[src/rtl/add_with_carry_32bit.sv]
// Registered 32-bit add-with-carry: {cout, sum} = a + b + cin, 1-cycle latency.
// Define ADD_WITH_CARRY_FLAGS_EN to add registered ovf/zero/neg status flags.
module add_with_carry_32bit #(
    parameter int WIDTH = 32
) (
    input  logic             clk,
    input  logic             rst,
    input  logic             in_valid,
    input  logic [WIDTH-1:0] a,
    input  logic [WIDTH-1:0] b,
    input  logic             cin,
    output logic [WIDTH-1:0] sum,
    output logic             cout,
    output logic             out_valid
`ifdef ADD_WITH_CARRY_FLAGS_EN
    ,
    output logic             ovf,
    output logic             zero,
    output logic             neg
`endif
);

    logic [WIDTH:0]   wide;
    logic [WIDTH-1:0] sum_d;
    logic             cout_d;

    // Zero-extend before adding so bit WIDTH keeps the true carry-out.
    always_comb begin
        wide   = {1'b0, a} + {1'b0, b} + {{WIDTH{1'b0}}, cin};
        sum_d  = wide[WIDTH-1:0];
        cout_d = wide[WIDTH];
    end

    always_ff @(posedge clk) begin
        if (rst) begin
            sum       <= '0;
            cout      <= 1'b0;
            out_valid <= 1'b0;
        end else begin
            out_valid <= in_valid;
            if (in_valid) begin
                sum  <= sum_d;
                cout <= cout_d;
            end
        end
    end

`ifdef ADD_WITH_CARRY_FLAGS_EN
    logic ovf_d;
    logic zero_d;
    logic neg_d;

    always_comb begin
        ovf_d  = (a[WIDTH-1] == b[WIDTH-1]) && (sum_d[WIDTH-1] != a[WIDTH-1]);
        zero_d = (sum_d == '0);
        neg_d  = sum_d[WIDTH-1];
    end

    always_ff @(posedge clk) begin
        if (rst) begin
            ovf  <= 1'b0;
            zero <= 1'b0;
            neg  <= 1'b0;
        end else if (in_valid) begin
            ovf  <= ovf_d;
            zero <= zero_d;
            neg  <= neg_d;
        end
    end
`endif

endmodule

[config.mk]
export PLATFORM = ihp-sg13g2
export DESIGN_NAME = add_with_carry_32bit
export DESIGN_NICKNAME = d
export VERILOG_FILES = /design/src/rtl/add_with_carry_32bit.sv
export SDC_FILE = /design/constraint.sdc
export NUM_CORES = 1
export LEC_CHECK = 0
export BUFFER_PORTS_ARGS = -buffer_cell sg13g2_buf_2
export CORE_ASPECT_RATIO = 1.5
export CORE_MARGIN = 25
export CORE_UTILIZATION = 55
export DETAILED_ROUTE_END_ITERATION = 12
export GPL_ROUTABILITY_DRIVEN = 0
export PLACE_DENSITY = 0.91
export SETUP_SLACK_MARGIN = 0.02
export SYNTH_ARGS = -nofsm -noshare
export SYNTH_HDL_FRONTEND = slang
export SYNTH_SLANG_ARGS = --single-unit
[constraint.sdc]
create_clock -name clk -period 1.95 [get_ports clk]
set_input_delay 0.195 -clock clk [delete_from_list [all_inputs] [get_ports clk]]
set_output_delay 0.195 -clock clk [all_outputs]
set_load 0.02 [all_outputs]
# Yosys cells after proc, flatten, opt, wreduce, memory -nomap -nowiden
# Cells that the tools add are included.
# Widths: inputs -> output; s select.
dict set report classes {
  addsub 2
}
# op count
set op_table {}
lappend op_table {{$add 32x32->33} 1}
lappend op_table {{$add 33x1->33} 1}
dict set report word_totals {
  out_inout_bits 34
  reg_bits 34
  elab_cells 5
  input_bits 68
}

# Depth between registers and ports, before layout
# Gate-level depths: netlist (run 1).
dict set report depth {
  word_depth 2
  mapped_depth 15
}

# Worst setup path before layout (run 1)
# OpenSTA, ideal clock, no wires.
dict set report synth_timing {
  path_kind {in2reg}
  startpoint {input b[18]}
  endpoint {register sum[31]}
  t_required_ps 1830
  slack_ps 223
  path_stages 14
  arrival_ps 1607
  path_buffers 3
  path_cell_list {buf_2 > o21ai_1 > nand3_1 > or4_1 > a21oi_1 > a21o_1 > a21oi_2 > a21o_1 > buf_2 > o21ai_1 > nand4_1 > buf_2 > nor4_1 > nand3b_1}
}
dict set report synth_via {
  elab_chain_len 2
}
# element line_no
set synth_lines {}
lappend synth_lines {{from (decl)} 10} ;# input logic [WIDTH-1:0] b,
lappend synth_lines {{$add 32x32->33} 29} ;# wide = {1'b0, a} + {1'b0, b} + {{WIDTH{1'b0}}, cin};
lappend synth_lines {{$add 33x1->33} 29}
lappend synth_lines {{to (signal assigned)} 42} ;# sum <= sum_d;
lappend synth_lines {{to (decl)} 12} ;# output logic [WIDTH-1:0] sum,
# Every way passes these cells.
# A chain may end at the register's enable or synchronous reset.

# Worst setup path after layout (run 1)
dict set report layout_timing {
  startpoint {input b[7]}
  endpoint {register sum[26]}
}
# Same word-level chain as after synthesis.

==> flow_summary.ini, run 1 <==
[outcome]
outcome = finished, final reports clean

[power_and_ir_drop]
comb_power_share = 0.286
seq_power_share = 0.536
power.density_nw_per_um2 = 283.0
netSwitchingPower_w = 0.0005073
clockPowerShare = 0.178
swShare = 0.2595
leakagePower_nw = 227.2
ir_worst_vdd_mv = 3.969
finalPower_w = 0.001955
intPower_w = 0.001448

[route]
wl_metal4_um = 638
vias = 3375
top_layer_used = Metal4
wirelength_metal2_mm = 7.664
first_pass_iters = 5
drtAntennaViolNets = 0
drc = 0
routedWlPerCell_um = 22.63
avgViaCountPerCell = 5.730
wl_metal3_mm = 5.027
finalWirelength_mm = 13.33
drt_iter0_drc = 244

[worst_setup_path]
r2r-end = sum[17]$_SDFFE_PP0P_
r2r_start = sum[17]$_SDFFE_PP0P_
worstSetupPathType = in2reg
crit_arrival_ns = 1.85
start_kind = input port
required_ns = 2.04
ff2ff_setup_slack_ns = 1.40
crit_fanout = 4
r2r_cells = 3
crit_path_end_kind = register

[finish]
nets = 653
drive_gt1_frac = 0.2088
layout_commonest_cell = buf_2
insertedDiodeCount = 0
design_area_um2 = 6909
final_cell_mix = buf_2 (101), nor2_1 (65), a21oi_1 (50)
nFillCells = 507
fin_util = 0.6959
syn2layout_area_growth_pct = 22.64

[clock_network]
cts_root_buf = buf_4
cts_made_buffers = 9
clock_sinks = 34
cts_tree = built
postCtsResizedCells = 0
clock_latency_ns = 0.22
path_clk_slew_ns = 0.04
htreeDepth = 3
cts_hold_buf = 0
cts_setup_buffers = 0
cts_buffer_depth = 2

[timing]
finalCritPeriodShare = 0.9063
fin_ws_ns = 0.1828
setup_viol = 0
final.min_clock_period_ns = 1.767
slew_violations = 0
rsz0062_at_grt = no
max_slew_margin = 0.9012
drv_fanout = 0
tightest_slew_ns = 0.2478
hold_slack_ns = 0.1388
max_freq_mhz = 565.9
worst_clock_skew_ns = 0
report.final.hold_viol_count = 0

[placed_design]
portBuffers = 101
placed_area_um2 = 6739
place_hpwl_mm = 11.37
pre_cts_ws_ns = -0.03395

[synthesis]
yosysWarningCount = 1
syn_area_um2 = 5634
syn_inst = 441
synth.distinct_cells = 34
avgSynthCellArea_um2 = 12.77
ys_seq_area_frac = 0.2957
ys_ff_latch = 34

[grt]
grt.total_usage = 0.07830
first_global_vias = 3175
antenna_found_initial = 0
grt_remaining_overflow = 0
grt_max_degree = 9
grt_pass1_wl_mm = 20.51

[floorplanning]
ios = 102
core_area_um2 = 9928
tap_cells = 0
start_util = 0.5674
die_y_um = 174.0
rows = 32
die_w_um = 132.6
die-area_um2 = 23070

[hold_path]
min_path_cells = 2
hp-start = rst
hold-path-endpoint = sum[27]$_SDFFE_PP0P_
min_path_type = in2reg

[run]
maxCapViolations = 0
logic make-up after synthesis:
group                     Yosys count  share of synthesized area
muxes                               1                   0.003221
and+or+nand+nor                   191                     0.2908
DFF                                34                     0.2957
xor gates and xnor gates           60                     0.1546
AOI/OAI and AO/OA                 114                     0.2013
other                               1                   0.001288
buffers and inverters              40                    0.05314
cell type report:
class	instances	area, um2	area share
Clock buffer	9	130.6	0.01891
Clock inverter	6	32.66	0.004727
Inverter	15	81.65	0.01182
Multi-Input combinational cell	366	3661	0.5299
Sequential cell	34	1666	0.2411
Tie cell	34	246.8	0.03571
Timing Repair Buffer	125	1090	0.1578
stage by stage:
stage	setup TNS, ns	cells
2_1_floorplan	0	474
3_3_place_gp	0	573
3_5_place_dp	-0.1002	573
4_1_cts	0	588
5_1_grt	0	589
6_report	0	589
metal layers:
layer,vias to the layer above,GRT usage
Metal5,-,0
Metal1,1761,-
Metal3,114,0.1032
Metal4,0,0.001960
Metal2,1500,0.2213
cell usage after synthesis, drive strengths merged:
| cell type | instances | area, um2 |
|---|---|---|
| nand2 | 32 | 232.2 |
| buf | 25 | 217.7 |
| or4 | 1 | 14.52 |
| nor4 | 2 | 32.66 |
| nor2 | 67 | 493.5 |
| nand2b | 2 | 18.14 |
| and2 | 14 | 127.0 |
| inv | 15 | 81.65 |
| mux2 | 1 | 18.14 |
| a221oi | 3 | 43.55 |
| dfrbpq | 34 | 1666 |
| or2 | 8 | 74.39 |
| nand4 | 3 | 32.66 |
| nand3 | 12 | 108.9 |
| nor3 | 20 | 210.5 |
| or3 | 2 | 25.40 |
| o21ai | 37 | 335.7 |
| nand3b | 1 | 12.70 |
| xnor2 | 43 | 624.2 |
| nor2b | 24 | 217.7 |
| tiehi | 1 | 7.258 |
| and3 | 3 | 38.10 |
| xor2 | 17 | 246.8 |
| a21o | 12 | 152.4 |
| a22oi | 7 | 75.94 |
| a21oi | 55 | 526.2 |
sequential cells by signal, summed over array words and instances, names as in the netlist:
signal and cells:
cout 1, out_valid 1, sum 32
power groups by stage:
stage / registers [W] / logic (W) / clock network [W]
finish: 0.00105 / 0.000559 / 0.000349
floorplan: 0.00109 / 0.000328 / 0
global route: 0.00105 / 0.000616 / 0.000393
global placement: 0.00106 / 0.000533 / 0
CTS: 0.00105 / 0.000555 / 0.000360
detailed placement: 0.00106 / 0.000553 / 0
critical path, cell delays in order:
cell	delay, ns
buf_2	0.07
xnor2_1	0.19
nor4_2	0.10
nor3_1	0.12
o21ai_1	0.15
a21oi_1	0.14
a21o_1	0.14
nand3_1	0.16
a221oi_1	0.21
or3_1	0.14
and3_1	0.12
nor3_1	0.04
nor3_1	0.09
how the worst max path moves through the flow:
stage               start                    to  slack (ns)
finish               b[7]  sum[26]$_SDFFE_PP0P_        0.18
global route         b[7]  sum[30]$_SDFFE_PP0P_        0.02
floorplan           b[18]  sum[31]$_SDFFE_PP0P_        0.22
global placement     a[6]  sum[30]$_SDFFE_PP0P_        0.03
detailed placement   b[7]     cout$_SDFFE_PP0P_       -0.03
CTS                  b[7]     cout$_SDFFE_PP0P_        0.21
Power figures use the tool's default switching activity.
==> run 2, diff against run 1 <==
--- a/config.mk
+++ b/config.mk
@@ -8,10 +8,10 @@
 export BUFFER_PORTS_ARGS = -buffer_cell sg13g2_buf_2
 export CORE_ASPECT_RATIO = 1.5
 export CORE_MARGIN = 25
-export CORE_UTILIZATION = 55
+export CORE_UTILIZATION = 49
 export DETAILED_ROUTE_END_ITERATION = 12
 export GPL_ROUTABILITY_DRIVEN = 0
-export PLACE_DENSITY = 0.91
+export PLACE_DENSITY = 0.86
 export SETUP_SLACK_MARGIN = 0.02
 export SYNTH_ARGS = -nofsm -noshare
 export SYNTH_HDL_FRONTEND = slang
==> constraint.sdc (replaced) <==
create_clock -name clk -period 1.6 [get_ports clk]
set_input_delay 0.16 -clock clk [delete_from_list [all_inputs] [get_ports clk]]
set_output_delay 0.16 -clock clk [all_outputs]
set_load 0.02 [all_outputs]
==> run 2 against run 1 <==
Against the previous run:
- the run now ends with setup timing unresolved
- setup slack got worse by 0.36 ns
- flip-flop and latch count unchanged
- global-route usage down 0.099 points
- routed wire length up 8.3%
- sequential power increased by 22%
- core utilization increased by 1.0 points
- power rose by 29%
- sequential share of layout area decreased by 3.0 points
- hold slack improved by 0.040 ns
- critical endpoint is now sum[19]$_SDFFE_PP0P_
- largest cell class unchanged
- highest routed layer unchanged
==> flow_summary.ini, run 2 (same netlist as run 1, synthesis figures left out) <==
[grt]
grt_pass1_wl_mm = 22.46
grt.total_usage = 0.07731
grt_max_degree = 9
grt_remaining_overflow = 0
antenna_found_initial = 0
first_global_vias = 3505

[worst_setup_path]
crit_path_frequent_cell = o21ai_1
crit_arrival_ns = 1.88
worstPathCellList = buf_16, xnor2_1, nor4_2, nor3_2, o21ai_1, buf_2, buf_1, a21oi_2, o21ai_1, a221oi_1, buf_1, nor3_2, a21oi_2, nor2_2, mux2_1, o21ai_1
path_buf_inv = 4
r2r-end = sum[31]$_SDFFE_PP0P_
crit_path_end_kind = register
r2r_start = sum[31]$_SDFFE_PP0P_
r2r_cells = 3
worstSetupPathType = in2reg
crit_fanout = 3
required_ns = 1.70
startpoint = a[6]
crit_family = compound AO/OA/AOI/OAI gates
ff2ff_setup_slack_ns = 1.02
worst_path_largest_cell_delay_ns = 0.21
cp_slowest_cell = nor4_2
start_kind = input port

[power_and_ir_drop]
finalPower_w = 0.002517
leakagePower_nw = 254.5
ir_worst_vdd_mv = 4.304
power.density_nw_per_um2 = 319.3

[outcome]
outcome = complete, but fails checks
violations = setup timing

[route]
routedWlPerCell_um = 20.95
vias = 3677
drtAntennaViolNets = 0
wl_metal4_um = 843
drt_iter0_drc = 153
avgViaCountPerCell = 5.337
wirelength_metal2_mm = 8.261
first_pass_iters = 4
wl_metal3_mm = 5.331
finalWirelength_mm = 14.44
drc = 0

[run]
maxCapViolations = 0

[hold_path]
min_path_cells = 3
hold-path-endpoint = sum[27]$_SDFFE_PP0P_
hp-start = in_valid
min_path_type = in2reg

[timing]
hold_slack_ns = 0.1792
slew_violations = 0
max_slew_margin = 0.9173
max_freq_mhz = 561.6
rsz0062_at_grt = yes
fin_ws_ns = -0.1805
final.min_clock_period_ns = 1.780
worst_clock_skew_ns = 0
finalCritPeriodShare = 1.113
finalSetupTns_ns = -1.079
drv_fanout = 0
report.final.hold_viol_count = 0
tightest_slew_ns = 0.2074
setup_viol = 11

[clock_network]
cts_buffer_depth = 2
cts_tree = built
path_clk_slew_ns = 0.04
cts_made_buffers = 9
clock_latency_ns = 0.22
htreeDepth = 3
clock_sinks = 34
cts_root_buf = buf_4

[finish]
layout_commonest_cell = buf_1
drive_gt1_frac = 0.2235
final_cell_mix = buf_1 (112), buf_2 (107), nor2_1 (57)
nets = 753
largest_reg_flops = 32
design_area_um2 = 7882
insertedDiodeCount = 0
top_register = sum
largest_registers = sum: 32 flops, cout: 1 flops, out_valid: 1 flops
syn2layout_area_growth_pct = 39.90

[placed_design]
portBuffers = 101
pre_cts_ws_ns = -0.3700
placed_area_um2 = 7363
place_hpwl_mm = 11.94

[floorplanning]
ios = 102
core_area_um2 = 11170
rows = 34
die_w_um = 137.6
tap_cells = 0
start_util = 0.5045
die_y_um = 181.3
die-area_um2 = 24940
-- run 2: what timing repair did --
| item | CTS | global route |
|---|---|---|
| hold buffers | 0 | 0 |
| pin swaps | 15 | 34 |
| gates resized for setup | 11 | 22 |
| endpoints found under the setup margin | 10 | 17 |
| setup buffers | 15 | 12 |
| endpoints found under the hold margin | 0 | 0 |
-- run 2: where the power goes --
group	internal, W	switching, W
clock network	0.000217	0.000221
registers	0.00125	0.0000251
logic	0.000378	0.000425
total	0.00185	0.000671
-- run 2: how the worst max path moves through the flow --
stage	cells past startpoint	slack, ns	endpoint
final	16	-0.18	sum[19]$_SDFFE_PP0P_
after global routing	17	-0.25	sum[25]$_SDFFE_PP0P_
after CTS	15	-0.03	sum[26]$_SDFFE_PP0P_
after detailed placement	14	-0.37	sum[19]$_SDFFE_PP0P_
after global placement	14	-0.28	sum[19]$_SDFFE_PP0P_
after floorplan	14	-0.09	sum[31]$_SDFFE_PP0P_
-- run 2: worst register-to-register path, stage by stage (launching register included) --
cell	delay, ns
dfrbpq_1	0.18
nor2b_1	0.07
a21oi_1	0.09
nand3b_1	0.10
-- run 2: metrics by stage --
stage               std cells    util
floorplan                 474       -
finish                    689  0.7059
global placement          658  0.6594
global route              689  0.7059
CTS                       688  0.6942
detailed placement        658  0.6594
-- run 2: layout make-up --
type                       count  area (um2)
fill                         553        3284
inverter                      15       81.65
timing repair buffer         225        1960
clock inverter                 6       32.66
clock buffer                   9       130.6
tie                           34       246.8
multi-input combinational    366        3765
sequential                    34        1666
-- run 2: per-layer routing --
| metal | up-vias | share of wire | GRT usage |
|---|---|---|---|
| Metal5 | - | 0 | 0 |
| Metal4 | 0 | 0.058 | 0.004849 |
| Metal3 | 127 | 0.37 | 0.1028 |
| Metal2 | 1586 | 0.57 | 0.2153 |
| Metal1 | 1964 | - | - |
==> run 3, diff against run 2 <==
--- a/config.mk
+++ b/config.mk
@@ -10,9 +10,9 @@
 export CORE_MARGIN = 25
 export CORE_UTILIZATION = 49
 export DETAILED_ROUTE_END_ITERATION = 12
-export GPL_ROUTABILITY_DRIVEN = 0
 export PLACE_DENSITY = 0.86
 export SETUP_SLACK_MARGIN = 0.02
+export SLEW_MARGIN = 20
 export SYNTH_ARGS = -nofsm -noshare
 export SYNTH_HDL_FRONTEND = slang
 export SYNTH_SLANG_ARGS = --single-unit
==> constraint.sdc (replaced) <==
create_clock -name clk -period 1.6 [get_ports clk]
set_input_delay 0.08 -clock clk [delete_from_list [all_inputs] [get_ports clk]]
set_output_delay 0.08 -clock clk [all_outputs]
set_load 0.02 [all_outputs]
==> run 3 against run 2 <==
Against the previous run:
- the run still ends with setup timing unresolved
- non-clock buffer count is 1 higher
- clock skew stayed put
- sequential power hardly changed
- routed wire length is 5.6% higher
- clock-buffer cell count stayed put
- first-iteration DRC count is 110% higher
- global-route usage is 0.18 points lower
- flip-flop and latch count stayed put
- register-to-register slack better by 0.03 ns
- critical endpoint is now cout$_SDFFE_PP0P_
==> flow_summary.ini, run 3 (same netlist as run 1, synthesis figures left out) <==
[outcome]
outcome = complete, but fails checks
violations = setup timing

[timing]
slew_violations = 0
max_slew_margin = 0.9021
rsz0062_at_grt = yes
setup_viol = 11
report.final.hold_viol_count = 0
finalCritPeriodShare = 1.093
fin_ws_ns = -0.1489
drv_fanout = 0
worst_clock_skew_ns = 0
max_freq_mhz = 571.8
tightest_slew_ns = 0.2454
final.min_clock_period_ns = 1.749

[clock_network]
clock_latency_ns = 0.22
path_clk_slew_ns = 0.04
cts_root_buf = buf_4
cts_tree = built
cts_hold_buf = 0
htreeDepth = 3
cts_buffer_depth = 2
clock_sinks = 34
cts_made_buffers = 9

[worst_setup_path]
crit_arrival_ns = 1.82
start_kind = input port
r2r-end = sum[2]$_SDFFE_PP0P_
required_ns = 1.67
endpoint = cout$_SDFFE_PP0P_
crit_fanout = 3
startpoint = a[6]
worstSetupPathType = in2reg
r2r_start = sum[2]$_SDFFE_PP0P_
ff2ff_setup_slack_ns = 1.05
r2r_cells = 3
crit_path_end_kind = register

[hold_path]
min_path_type = in2reg
hp-start = rst
min_path_cells = 3

[grt]
grt_max_degree = 9
grt_pass1_wl_mm = 21.78
antenna_found_initial = 0
first_global_vias = 3370
grt_remaining_overflow = 0
grt.total_usage = 0.07554

[finish]
top_register = sum
largest_reg_flops = 32
instances_no_fill = 690
nFillCells = 556
drive_gt1_frac = 0.2145
insertedDiodeCount = 0
design_area_um2 = 7873
final_cell_mix = buf_1 (115), buf_2 (107), nor2_1 (62)
largest_registers = sum: 32 flops, cout: 1 flops, out_valid: 1 flops
layout_commonest_cell = buf_1
syn2layout_area_growth_pct = 39.74
nets = 754

[power_and_ir_drop]
power.density_nw_per_um2 = 319.6
ir_worst_vdd_mv = 5.076
leakagePower_nw = 254.1

[placed_design]
place_inst = 640
portBuffers = 101
place.gp.congestion = 0.5684
placed_area_um2 = 7229
place_hpwl_mm = 12.08

[route]
first_pass_iters = 5
drtAntennaViolNets = 0
routedWlPerCell_um = 22.09
drt_iter0_drc = 325
drc = 0
vias = 3827
finalWirelength_mm = 15.25
avgViaCountPerCell = 5.546

[floorplanning]
start_util = 0.5045
die_y_um = 181.3
die_w_um = 137.6
ios = 102
die-area_um2 = 24940
rows = 34
tap_cells = 0
core_area_um2 = 11170

[run]
maxCapViolations = 0
run 3: power by group:
part / internal (W) / total [W] / switching [W]
clock: 0.000217 / 0.000431 / 0.000213
combinational: 0.000374 / 0.000807 / 0.000433
sequential: 0.00125 / 0.00128 / 0.0000275
run 3: how the worst min path moves through the flow:
stage	slack, ns	endpoint
2_1_floorplan	0.23	sum[29]$_SDFFE_PP0P_
3_3_place_gp	0.30	sum[26]$_SDFFE_PP0P_
3_5_place_dp	0.30	sum[19]$_SDFFE_PP0P_
4_1_cts	0.10	sum[29]$_SDFFE_PP0P_
5_1_grt	0.11	cout$_SDFFE_PP0P_
6_report	0.12	sum[29]$_SDFFE_PP0P_
run 3: through the flow:
stage          utilization  setup WS, ns  hold WS, ns  TNS (ns)  total power [W]
3_5_place_dp        0.6474       -0.2959       0.2952    -2.788         0.002015
3_3_place_gp        0.6474       -0.2030       0.2969    -1.931         0.001986
4_1_cts             0.6770      -0.01991       0.1039  -0.01991         0.002468
5_1_grt             0.7051       -0.2354       0.1072    -2.233         0.002642
6_report            0.7051       -0.1489       0.1176   -0.8023         0.002516
2_1_floorplan            -      -0.01159       0.2304  -0.01923         0.001731
run 3: worst max-delay path: stages:
cell,delay [ns]
buf_16,0.06
xnor2_1,0.13
buf_1,0.11
nor4_2,0.18
nor3_2,0.08
o21ai_1,0.11
a21oi_2,0.12
a21o_1,0.15
buf_2,0.09
a21oi_2,0.06
a21o_1,0.14
o21ai_1,0.06
nand4_1,0.06
buf_2,0.10
buf_1,0.08
nor2_1,0.04
a221oi_1,0.16
run 3: layout make-up:
class	count	area [um2]	share of cell area
Multi-Input combinational cell	366	3750	0.4764
Inverter	15	81.65	0.01037
Clock inverter	6	32.66	0.004148
Tie cell	34	246.8	0.03134
Sequential cell	34	1666	0.2116
Clock buffer	9	130.6	0.01659
Timing Repair Buffer	226	1965	0.2496
run 3: metal layers:
metal	GRT usage	part of all wire	vias up	routed length, um
Metal3	0.09556	0.35	176	5381
Metal2	0.2211	0.58	1688	8848
Metal1	-	-	1963	-
Metal5	0	0	-	0
Metal4	0.0003592	0.067	0	1015
run 3: repair_timing:
action / in CTS / in global routing
pin swaps: 11 / 25
gates resized for setup: 11 / 18
hold endpoints to repair: 0 / 0
setup buffers: 10 / 27
setup endpoints to repair: 7 / 12
